<file path="src/rtl/mod_check_sched.sv">
// mod_check_sched: round-robin arbiter sharing one bit-serial mod-DIVISOR engine among NREQ requesters.
module mod_check_sched #(
   parameter int NREQ = 4,
   parameter int WIDTH = 8,
   parameter int DIVISOR = 5,
   localparam int IW = $clog2(NREQ),
   localparam int RW = ($clog2(DIVISOR) > 1) ? $clog2(DIVISOR) : 1
) (
   input  logic                  clk,
   input  logic                  resetn,
   input  logic [NREQ-1:0]       req,
   input  logic [NREQ*WIDTH-1:0] data,
   output logic [NREQ-1:0]       gnt,
   output logic                  busy,
   output logic                  done,
   output logic [IW-1:0]         done_id,
   output logic                  done_div,
   output logic [RW-1:0]         done_rem
);
   localparam int CW = $clog2(WIDTH + 1);
   localparam logic [RW:0] DIV_T = (RW + 1)'(DIVISOR);

   generate
      if (DIVISOR < 2) begin : g_bad_divisor
         $error("DIVISOR must be at least 2");
      end
   endgenerate

   typedef enum logic [1:0] {S_IDLE, S_SHIFT, S_DONE} state_t;

   state_t            r_state, w_state_nx;
   logic [IW-1:0]     r_last, r_id, r_done_id, w_win;
   logic [WIDTH-1:0]  r_sh;
   logic [CW-1:0]     r_cnt;
   logic [RW-1:0]     r_res, r_rem, w_res_nx;
   logic [RW:0]       w_t, w_sub;
   logic [NREQ-1:0]   r_gnt;
   logic              r_div, w_found, w_arb, w_last_bit;

   // Round-robin search starting just past the previous winner.
   always_comb begin
      w_found = 1'b0;
      w_win = '0;
      for (int k = 1; k <= NREQ; k++) begin
         if (!w_found && req[(int'(r_last) + k) % NREQ]) begin
            w_found = 1'b1;
            w_win = IW'((int'(r_last) + k) % NREQ);
         end
      end
   end

   always_comb begin
      w_arb = (r_state != S_SHIFT) && w_found;
      w_last_bit = (r_cnt == CW'(1));
      w_t = {r_res, r_sh[WIDTH-1]};
      w_sub = w_t - DIV_T;
      w_res_nx = (w_t >= DIV_T) ? w_sub[RW-1:0] : w_t[RW-1:0];
      w_state_nx = w_arb ? S_SHIFT :
                   (r_state == S_SHIFT) ? (w_last_bit ? S_DONE : S_SHIFT) : S_IDLE;
   end

   always_ff @(posedge clk or negedge resetn) begin
      if (!resetn) begin
         r_state <= S_IDLE;
         r_last <= IW'(NREQ - 1);
         r_id <= '0;
         r_done_id <= '0;
         r_sh <= '0;
         r_cnt <= '0;
         r_res <= '0;
         r_rem <= '0;
         r_div <= 1'b0;
         r_gnt <= '0;
      end else begin
         r_state <= w_state_nx;
         r_gnt <= w_arb ? (NREQ'(1) << w_win) : '0;
         if (w_arb) begin
            r_sh <= data[w_win*WIDTH +: WIDTH];
            r_res <= '0;
            r_cnt <= CW'(WIDTH);
            r_last <= w_win;
            r_id <= w_win;
         end else if (r_state == S_SHIFT) begin
            r_res <= w_res_nx;
            r_sh <= r_sh << 1;
            r_cnt <= r_cnt - CW'(1);
            if (w_last_bit) begin
               r_done_id <= r_id;
               r_div <= (w_res_nx == '0);
               r_rem <= w_res_nx;
            end
         end
      end
   end

   assign gnt = r_gnt;
   assign busy = (r_state == S_SHIFT);
   assign done = (r_state == S_DONE);
   assign done_id = r_done_id;
   assign done_div = r_div;
   assign done_rem = r_rem;
endmodule

</file>
<file path="config.mk">
export PLATFORM = ihp-sg13g2
export DESIGN_NAME = mod_check_sched
export DESIGN_NICKNAME = d
export VERILOG_FILES = /design/src/rtl/mod_check_sched.sv
export SDC_FILE = /design/constraint.sdc
export NUM_CORES = 1
export LEC_CHECK = 0
export BUFFER_PORTS_ARGS = -buffer_cell sg13g2_buf_2
export CORE_ASPECT_RATIO = 1.4
export CORE_MARGIN = 30
export CORE_UTILIZATION = 53
export CTS_CLUSTER_DIAMETER = 40
export DETAILED_ROUTE_END_ITERATION = 7
export PLACE_DENSITY = 0.85
export SETUP_SLACK_MARGIN = 0.3
export SYNTH_ARGS = -nofsm -noshare
export SYNTH_HDL_FRONTEND = slang
export SYNTH_SLANG_ARGS = --single-unit
</file>
<file path="constraint.sdc">
create_clock -name clk -period 1.14 [get_ports clk]
set_input_delay 0.057 -clock clk [delete_from_list [all_inputs] [get_ports clk]]
set_output_delay 0.057 -clock clk [all_outputs]
set_load 0.005 [all_outputs]
</file>
==> impl_metrics.csv, run 1 <==
group,metric,value,unit
route,via_per_inst,5.76,
critical_path,reg2regPathDepth,8,
logic_synthesis,synthFlopType,"dfrbpq_1",
cells_and_area,stdcell_count,272,
route,wl_per_cell,25.4,um
route,drt_iter0_drc,100,
critical_path,crit_type,"reg -> reg",
placement,gp_congestion,0.587,
route,final_antenna_net_count,0,
pwr,seqPwrFrac,49.2,%
cells_and_area,drive_above_1_share,36.4,%
cells_and_area,nets,305,
clock_network,path_clk_slew,0.04,ns
grt,grt_pass1_wl,10000,um
cells_and_area,nFillCells,220,
clock_network,clk_path_buf_depth,2,
clock_network,cts_hold_buf,0,
critical_path,cp.arrival,1.21,ns
clock_network,cts_max_level,3,
sta,final-hold-violation-count,0,
sta,drv_fanout,0,
logic_synthesis,ys_ff_latch,31,
sta,setup_viol,1,
sta,min_period_over_period,101,%
grt,grt_max_degree,9,
clock_network,cts_made_buffers,9,
grt,antenna_found_initial,0,
logic_synthesis,avgSynthCellArea,17.3,um^2
placement,dpl_cell_area,3520,um^2
floorplanning,rows,23,
floorplanning,n_tap_cell,0,
logic_synthesis,synth_area,2950,um^2
logic_synthesis,yosysWarnings,1,
critical_path,critPathLaunchType,"flip-flop",
route,route.vias.total,1568,
cells_and_area,syn2layout_area_growth,38.5,%
logic_synthesis,netlist_instances,170,
logic_synthesis,synth_fp_nets,208,
status,status,"finished, violations left",
cells_and_area,diodes,0,
pwr,leakage,120,nW
status,violations,"negative setup slack",
critical_path,path_max_fanout,8,
grt,track_usage,5.00,%
clock_network,clock-sinks,31,
cells_and_area,multi_input_area,1330,um^2
pwr,cellPowerDensity,1140,nW/um^2
pwr,combPwrFrac,37.7,%
route,first_pass_iters,4,
floorplanning,core-area,5430,um^2
floorplanning,io-pin-count,50,
critical_path,end_kind,"flip-flop",
grt,grt_pass1_vias,1510,
floorplanning,die_area,18200,um^2
critical_path,r2r_end,"r_sh[4]$_DFFE_PN0P_",
sta,min_period,1.15,ns
critical_path,r2r_start,"r_last[1]$_DFFE_PN1P_",
clock_network,clk_latency,0.22,ns
sta,fin_worst_skew,0.00596,ns
critical_path,critPathLaunch,"r_last[1]$_DFFE_PN1P_",
sta,fmax,872,MHz
placement,io_buffers,49,
sta,setup_tns,-0.00657,ns
critical_path,endpoint,"r_sh[4]$_DFFE_PN0P_",
pwr,ir_drop,6.52,mV
sta,max_slew_margin,91.1,%
min_path,hold_path.class,"in -> async",
pwr,p_clk_share,13.1,%
flow_run,max-cap-violations,0,
pwr,total_power,4.65,mW
cells_and_area,seqCellArea,1520,um^2
floorplanning,start_util,54.3,%
pwr,power.share.switching,26.4,%
placement,dpl.hpwl,5030,um
pwr,p_int,3.42,mW
pwr,p_switching,1.22,mW
sta,drv_slew,0,
placement,place_inst,235,
sta,grt_setup_unrepaired,"true",
clock_network,cts_tree,"done",
sta,setup_slack,-0.00657,ns
critical_path,reg2reg_slack,-0.007,ns
route,remaining_drc_errors,0,
clock_network,cts_root_buf,"buf_4",
route,routed_wl,6910,um
logic_synthesis,synth.distinct_cells,24,
critical_path,cp.required,1.21,ns
sta,worst_slew_pin_slew,0.223,ns
cells_and_area,final_area,4080,um^2
floorplanning,die_w,123,um
grt,overflow,0,
logic_synthesis,seq_area_frac_synth,51.5,%
floorplanning,fp.dieH,148,um
[power groups by stage]
| stage | Sequential [mW] | Combinational [mW] | Clock, mW |
|---|---|---|---|
| after floorplan | 2.23 | 0.991 | 0 |
| after global placement | 2.27 | 1.31 | 0 |
| after detailed placement | 2.29 | 1.35 | 0 |
| after CTS | 2.27 | 1.53 | 0.622 |
| after global routing | 2.32 | 1.92 | 0.679 |
| final | 2.29 | 1.75 | 0.609 |
[how the worst min path moves through the flow]
stage / start / endpoint / slack, ns
floorplan: resetn / done_div$_DFFE_PN0P_ / 0.15
global placement: resetn / r_cnt[3]$_DFFE_PN0P_ / 0.27
detailed placement: resetn / r_cnt[3]$_DFFE_PN0P_ / 0.27
CTS: resetn / r_cnt[3]$_DFFE_PN0P_ / 0.05
global route: resetn / r_cnt[3]$_DFFE_PN0P_ / 0.04
finish: resetn / r_cnt[3]$_DFFE_PN0P_ / 0.05
[through the flow]
step | worst slack, ns | hold WS [ns] | util, %
after floorplan | 0.150 | 0.154 | -
after global placement | 0.0494 | 0.275 | 64.9
after detailed placement | 0.00419 | 0.269 | 64.9
after CTS | 0.0397 | 0.0457 | 71.9
after global routing | -0.0781 | 0.0379 | 75.3
final | -0.00657 | 0.0514 | 75.3
[logic make-up after synthesis]
kind of cell	synth area share [%]
multiplexers	8.62
AND/OR/NAND/NOR	19.2
flip-flops	51.5
AO/OA/AOI/OAI	15.3
buffers and inverters	5.36
[metal layers]
| layer | part of all wire, % | vias up | track usage (%) | wire length, um |
|---|---|---|---|---|
| Metal3 | 45 | 51 | 8.19 | 3100 |
| Metal1 | - | 823 | - | - |
| Metal2 | 51 | 694 | 12.3 | 3550 |
| Metal4 | 3.7 | 0 | 0 | 256 |
| Metal5 | 0 | - | 0 | 0 |
[synth_stat cells, types with 2 or more instances]
| library cell | n | area share [%] |
|---|---|---|
| dfrbpq_1 | 31 | 52 |
| o21ai_1 | 21 | 6.5 |
| nand2b_1 | 16 | 4.9 |
| mux2_1 | 14 | 8.6 |
| nand2_1 | 12 | 3.0 |
| nor2_1 | 9 | 2.2 |
| a21oi_1 | 8 | 2.5 |
| nor3_1 | 8 | 2.5 |
| a22oi_1 | 6 | 2.2 |
| inv_1 | 6 | 1.1 |
| a21o_1 | 5 | 2.2 |
| and2_1 | 5 | 1.5 |
| buf_1 | 5 | 1.2 |
| a221oi_1 | 4 | 2.0 |
| nand3_1 | 4 | 1.2 |
| nor2b_1 | 4 | 1.2 |
| buf_2 | 3 | 0.92 |
| buf_8 | 2 | 1.6 |
| or2_1 | 2 | 0.62 |
[worst max-delay path, stage by stage, from the launching register on]
cell	delay (ns)
dfrbpq_2	0.20
mux2_1	0.16
a22oi_1	0.08
o21ai_1	0.10
buf_8	0.11
buf_2	0.09
nand2b_1	0.04
o21ai_1	0.06
a221oi_1	0.16
[what timing repair did]
item / in CTS / in global routing
cloned: 0 / 0
setup endpoints to repair: 28 / 32
pin swaps: 7 / 6
setup buffers: 15 / 6
endpoints found under the hold margin: 0 / 0
gates resized for setup: 21 / 21
[state kept, by name, indices dropped and copies added (netlist names)]
signal	flops
done_id	2
gnt	4
r_sh	8
r_state	2
done_div	1
r_cnt	4
r_res	3
r_id	2
r_last	2
done_rem	3
[placed cells by master, fill, tap and decap left out]
| cell | n |
|---|---|
| a21o_1 | 5 |
| a21oi_1 | 5 |
| a21oi_2 | 3 |
| a221oi_1 | 4 |
| a22oi_1 | 6 |
| and2_1 | 3 |
| and2_2 | 2 |
| buf_1 | 32 |
| buf_2 | 58 |
| buf_4 | 10 |
| buf_8 | 12 |
| dfrbpq_1 | 29 |
| dfrbpq_2 | 2 |
| inv_1 | 6 |
| inv_2 | 1 |
| mux2_1 | 14 |
| nand2_1 | 11 |
| nand2_2 | 1 |
| nand2b_1 | 16 |
| nand2b_2 | 1 |
| nand3_1 | 4 |
| nand3b_1 | 1 |
| nand4_1 | 1 |
| nor2_1 | 6 |
| nor2_2 | 3 |
| nor2b_1 | 2 |
| nor2b_2 | 2 |
| nor3_1 | 5 |
| nor3_2 | 3 |
| nor4_2 | 1 |
| o21ai_1 | 21 |
| or2_1 | 2 |
[cell type report]
| class | instances | area share [%] |
|---|---|---|
| inverter | 6 | 0.844 |
| clock buffer | 15 | 4.27 |
| clock inverter | 1 | 0.133 |
| timing repair buffer | 97 | 24.8 |
| multi-input combinational | 122 | 32.7 |
| sequential | 31 | 37.3 |
Note: power is estimated with default switching activity, not from simulation.
==> run 2: changes to the inputs <==
--- a/config.mk
+++ b/config.mk
@@ -8,10 +8,10 @@
 export BUFFER_PORTS_ARGS = -buffer_cell sg13g2_buf_2
 export CORE_ASPECT_RATIO = 1.4
 export CORE_MARGIN = 30
-export CORE_UTILIZATION = 53
+export CORE_UTILIZATION = 47
 export CTS_CLUSTER_DIAMETER = 40
 export DETAILED_ROUTE_END_ITERATION = 7
-export PLACE_DENSITY = 0.85
+export PLACE_DENSITY = 0.8
 export SETUP_SLACK_MARGIN = 0.3
 export SYNTH_ARGS = -nofsm -noshare
 export SYNTH_HDL_FRONTEND = slang
==> constraint.sdc (replaced) <==
create_clock -name clk -period 1 [get_ports clk]
set_input_delay 0.2 -clock clk [delete_from_list [all_inputs] [get_ports clk]]
set_output_delay 0.2 -clock clk [all_outputs]
set_load 0.005 [all_outputs]
==> run 2 against run 1 <==
Net effect: critical path type unchanged; hold slack improved by 0.16 ns; design area is 5.7% higher; global-route usage hardly changed; clock-buffer cell count stayed put; flip-flop and latch count is the same; the run still ends with negative setup slack unresolved; sequential power rose by 15%; critical endpoint is now r_sh[5]$_DFFE_PN0P_; final cell count increased by 3.7%; first-iteration DRC count fell by 28%.
==> impl_metrics.csv, run 2 (synthesis gave the netlist of run 1 again) <==
group,metric,value,unit
grt,track_usage,4.96,%
pwr,cellPowerDensity,1330,nW/um^2
cells_and_area,seqCellArea,1530,um^2
critical_path,critPathLaunch,"r_last[1]$_DFFE_PN1P_",
cells_and_area,drive_above_1_share,39.0,%
route,wl_per_cell,25.6,um
grt,grt_pass1_vias,1591,
min_path,hold_end,"r_sh[1]$_DFFE_PN0P_",
critical_path,path_max_fanout,6,
cells_and_area,most-common-layout-cells,"buf_2, buf_1, dfrbpq_1, o21ai_1, nand2b_1",
pwr,ir_drop,12.3,mV
cells_and_area,final_common_cell,"buf_2",
cells_and_area,nFillCells,257,
critical_path,cp_num_buf_inv,3,
cells_and_area,diodes,0,
critical_path,end_kind,"flip-flop",
critical_path,reg2reg_slack,-0.12,ns
route,routed_wl,7230,um
cells_and_area,nets,315,
placement,gp_congestion,0.577,
cells_and_area,top_register,"r_sh",
flow_run,max-cap-violations,0,
floorplanning,die_area,19500,um^2
critical_path,cp.required,1.08,ns
critical_path,crit_chain,"mux2_1 -> a22oi_1 -> o21ai_1 -> buf_8 -> buf_16 -> buf_1 -> nand2b_1 -> o21ai_1 -> a221oi_1",
floorplanning,core-area,6010,um^2
clock_network,cts_root_buf,"buf_4",
clock_network,cts_made_buffers,9,
placement,io_buffers,49,
min_path,min_from,"data[17]",
sta,drv_fanout,0,
pwr,leakage,146,nW
critical_path,reg2regPathDepth,9,
critical_path,crit_type,"reg -> reg",
floorplanning,rows,24,
critical_path,path_delay_family,"compound AO/OA/AOI/OAI gates",
cells_and_area,largest_reg_flops,8,
sta,setup_viol,13,
placement,dpl.hpwl,5170,um
critical_path,critPathMaxStageDelay,0.20,ns
floorplanning,fp.dieH,154,um
sta,setup_slack,-0.123,ns
clock_network,cts_tree,"done",
sta,fin_worst_skew,0.00725,ns
critical_path,cp.arrival,1.20,ns
floorplanning,io-pin-count,50,
sta,grt_setup_unrepaired,"true",
route,route.vias.total,1582,
critical_path,r2r_end,"r_sh[5]$_DFFE_PN0P_",
floorplanning,n_tap_cell,0,
grt,overflow,0,
route,via_per_inst,5.61,
critical_path,crit_path_top_delay_cell,"dfrbpq_2",
min_path,hold_path.class,"in -> reg",
grt,grt_max_degree,9,
clock_network,path_clk_slew,0.04,ns
min_path,holdPathStages,3,
sta,fmax,891,MHz
clock_network,clk_latency,0.22,ns
sta,min_period,1.12,ns
sta,drv_slew,0,
route,remaining_drc_errors,0,
floorplanning,die_w,127,um
critical_path,critPathLaunchType,"flip-flop",
grt,antenna_found_initial,0,
sta,min_period_over_period,112,%
sta,fin_hold_ws,0.212,ns
sta,final-hold-violation-count,0,
clock_network,clock-sinks,31,
pwr,total_power,5.74,mW
status,violations,"negative setup slack",
clock_network,cts_max_level,3,
route,first_pass_iters,4,
route,drt_iter0_drc,72,
sta,max_slew_margin,91.6,%
clock_network,cts_hold_buf,0,
critical_path,crit_top_cell,"o21ai_1",
status,status,"finished, violations left",
critical_path,r2r_start,"r_last[1]$_DFFE_PN1P_",
grt,grt_pass1_wl,10600,um
route,final_antenna_net_count,0,
sta,worst_slew_pin_slew,0.211,ns
floorplanning,start_util,49.0,%
cells_and_area,multi_input_area,1370,um^2
cells_and_area,syn2layout_area_growth,46.5,%
clock_network,clk_path_buf_depth,2,
[run 2: changes by cell type in the layout (fill, tap and decap cells not counted), moves of 2 or more]
cell      previous run  this run
dfrbpq_1            29        27
buf_1               32        39
buf_16               0         3
nor3_2               3         6
nor3_1               5         2
dfrbpq_2             2         4
[run 2: cell type report]
class	count	area share, %
Clock buffer	15	4.04
Multi-Input combinational cell	122	31.7
Inverter	6	0.883
Timing Repair Buffer	107	27.9
Clock inverter	1	0.126
Sequential cell	31	35.4
[run 2: timing repair]
item	CTS	global route
setup endpoints to repair	37	40
setup buffers	15	10
gates resized for setup	21	25
pin swaps	7	14
[run 2: worst register-to-register path, delay by kind of cell, from the launching register on]
| family | cells | stage delay [ns] |
|---|---|---|
| compound gates | 4 | 0.34 |
| buf+inv | 3 | 0.25 |
| flops | 1 | 0.20 |
| mux | 1 | 0.16 |
| simple gates | 1 | 0.04 |
[run 2: power breakdown]
part / total, mW / switching, mW / internal (mW)
logic: 2.39 / 0.972 / 1.42
clock network: 0.714 / 0.315 / 0.399
registers: 2.64 / 0.255 / 2.39
[run 2: routing by layer]
layer   global-route usage (%)  up-vias  wire length [um]
Metal5                       0        -                 0
Metal4                       0        0               181
Metal3                    7.80       33              3170
Metal2                    12.5      705              3870
Metal1                       -      844                 -
[run 2: worst max-delay path by stage]
stage                               end  slack [ns]  cells past startpoint
CTS                 r_sh[6]$_DFFE_PN0P_       -0.12                      9
finish              r_sh[5]$_DFFE_PN0P_       -0.12                      9
floorplan           r_sh[1]$_DFFE_PN0P_       0.007                      7
detailed placement  r_sh[7]$_DFFE_PN0P_       -0.17                      9
global route        r_sh[6]$_DFFE_PN0P_       -0.20                      9
global placement    r_sh[7]$_DFFE_PN0P_       -0.16                      9
[run 2: per-stage QoR]
stage | setup slack, ns | std cells | TNS [ns] | area [um^2] | util (%)
finish | -0.123 | 282 | -1.22 | 4320 | 71.8
global route | -0.202 | 282 | -2.45 | 4320 | 71.8
CTS | -0.123 | 272 | -0.897 | 4040 | 67.3
detailed placement | -0.167 | 241 | -1.76 | 3620 | 60.2
global placement | -0.161 | 241 | -1.51 | 3620 | 60.2
floorplan | 0.00685 | 170 | 0 | 3010 | -
==> run 3: changes to the inputs <==
==> constraint.sdc (replaced) <==
create_clock -name clk -period 1 [get_ports clk]
set_input_delay 0.1 -clock clk [delete_from_list [all_inputs] [get_ports clk]]
set_output_delay 0.1 -clock clk [all_outputs]
set_load 0.005 [all_outputs]
==> run 3 against run 2 <==
Net effect: the flow still finishes with violations (negative setup slack); combinational power decreased by 5%; non-clock buffer count down 8; hold slack got worse by 0.11 ns; global-route usage did not move; maximum frequency down 0.83%; critical endpoint is now r_sh[2]$_DFFE_PN0P_; largest power group unchanged; highest routed layer unchanged.
==> impl_metrics.csv, run 3 (synthesis gave the netlist of run 1 again) <==
group,metric,value,unit
status,status,"finished, violations left",
status,violations,"negative setup slack",
critical_path,r2r_start,"r_last[1]$_DFFE_PN1P_",
pwr,leakage,148,nW
cells_and_area,top_register,"r_sh",
placement,dpl.hpwl,5040,um
cells_and_area,final_common_cell,"buf_2",
flow_run,max-cap-violations,0,
floorplanning,core-area,6010,um^2
grt,track_usage,4.96,%
clock_network,clock-sinks,31,
critical_path,crit_type,"reg -> reg",
placement,io_buffers,49,
placement,gp_congestion,0.576,
placement,place_inst,242,
pwr,ir_drop,7.66,mV
cells_and_area,nets,307,
cells_and_area,stdcell_count,274,
clock_network,clk_latency,0.22,ns
clock_network,cts_made_buffers,9,
route,first_pass_iters,4,
clock_network,path_clk_slew,0.04,ns
cells_and_area,diodes,0,
sta,drv_fanout,0,
floorplanning,die_area,19500,um^2
pwr,p_clk_share,12.5,%
pwr,p_switching,1.46,mW
placement,place_ws,-0.103,ns
sta,max_slew_margin,91.1,%
critical_path,path_max_fanout,8,
sta,drv_slew,0,
sta,final-hold-violation-count,0,
route,wl_per_cell,26.7,um
critical_path,cp.required,1.10,ns
floorplanning,rows,24,
sta,min_period_over_period,113,%
pwr,p_int,4.12,mW
clock_network,cts_max_level,3,
grt,overflow,0,
cells_and_area,syn2layout_area_growth,44.8,%
cells_and_area,largest_reg_flops,8,
pwr,combPwrFrac,40.8,%
clock_network,cts_tree,"done",
route,routed_wl,7330,um
floorplanning,io-pin-count,50,
route,drt_iter0_drc,113,
pwr,cellPowerDensity,1310,nW/um^2
critical_path,crit_chain,"buf_2 -> nand3b_1 -> nand4_1 -> o21ai_1 -> and2_2 -> buf_8 -> nand2_1 -> nand3_1",
critical_path,critPathMaxStageDelay,0.20,ns
floorplanning,die_w,127,um
route,route.vias.total,1592,
route,final_antenna_net_count,0,
min_path,hold_path.class,"in -> async",
cells_and_area,most-common-layout-cells,"buf_2, buf_1, dfrbpq_1, o21ai_1",
critical_path,path_delay_family,"simple AND/OR/NAND/NOR gates",
cells_and_area,multi_input_area,1360,um^2
sta,setup_slack,-0.132,ns
sta,fin_hold_ws,0.0991,ns
critical_path,critPathLaunch,"r_last[1]$_DFFE_PN1P_",
route,via_per_inst,5.81,
floorplanning,fp.dieH,154,um
clock_network,clk_path_buf_depth,2,
floorplanning,n_tap_cell,0,
route,dr.max_layer_used,"Metal4",
cells_and_area,nFillCells,267,
critical_path,critPathLaunchType,"flip-flop",
route,route.metal4.wl,405,um
grt,grt_pass1_vias,1528,
floorplanning,start_util,49.0,%
route,drt-metal2-wl,3730,um
sta,grt_setup_unrepaired,"true",
critical_path,cp_num_buf_inv,2,
sta,min_period,1.13,ns
critical_path,crit_path_top_delay_cell,"dfrbpq_2",
cells_and_area,seqCellArea,1520,um^2
clock_network,cts_root_buf,"buf_4",
grt,grt_pass1_wl,10400,um
critical_path,end_kind,"flip-flop",
pwr,power.share.switching,26.2,%
pwr,seqPwrFrac,46.7,%
grt,antenna_found_initial,0,
route,remaining_drc_errors,0,
route,dr_wl_metal3,3190,um
grt,grt_max_degree,9,
sta,setup_viol,16,
sta,fin_worst_skew,0.00512,ns
cells_and_area,drive_above_1_share,39.4,%
sta,worst_slew_pin_slew,0.223,ns
sta,fmax,883,MHz
critical_path,cp.arrival,1.23,ns
-- run 3: power groups by stage --
stage,combinational (mW),sequential (mW),clock [mW]
finish,2.28,2.61,0.697
global route,2.47,2.65,0.777
CTS,2.13,2.60,0.711
detailed placement,1.64,2.60,0
global placement,1.60,2.59,0
floorplan,1.13,2.54,0
-- run 3: worst paths after layout --
check / slack [ns] / end / depth (start not counted)
worst max register to register: -0.13 / r_sh[2]$_DFFE_PN0P_ / 8
worst max-delay path: -0.13 / r_sh[2]$_DFFE_PN0P_ / 8
min in group clk: 0.12 / r_sh[4]$_DFFE_PN0P_ / 3
worst min-delay path: 0.1 / r_last[1]$_DFFE_PN1P_ / 1
max in group asynchronous: 0.60 / r_res[0]$_DFFE_PN0P_ / 2
worst min register to register: 0.32 / r_cnt[3]$_DFFE_PN0P_ / 1
-- run 3: per-layer routing --
layer,track usage (%),vias up
Metal3,8.02,66
Metal1,-,822
Metal2,12.2,704
Metal4,0,0
Metal5,0,-
-- run 3: per-stage QoR --
step,power [mW],TNS (ns),utilization (%),area [um^2]
after global placement,4.19,-0.637,60.6,3640
after detailed placement,4.24,-0.821,60.6,3640
after CTS,5.44,-1.05,69.3,4170
after floorplan,3.67,0,-,3000
after global routing,5.89,-2.30,71.0,4270
final,5.58,-1.30,71.0,4270
-- run 3: worst reg2reg max path, stage delays in order (launching register included) --
cell      delay (ns)
dfrbpq_2        0.20
buf_2           0.10
nand3b_1        0.08
nand4_1         0.13
o21ai_1         0.12
and2_2          0.18
buf_8           0.09
nand2_1         0.06
nand3_1         0.05
-- run 3: what timing repair did --
item	in CTS	in global routing
pin swaps	7	5
gates resized for setup	43	8
setup buffers	10	6
hold buffers	0	0
endpoints found under the setup margin	32	33
-- run 3: area by class of cell --
class	count	area share, %
multi-input cells	122	31.8
clock inverters	1	0.128
inverters	6	0.893
clock buffers	15	4.08
flip-flops and latches	31	35.7
repair buffers	99	27.5
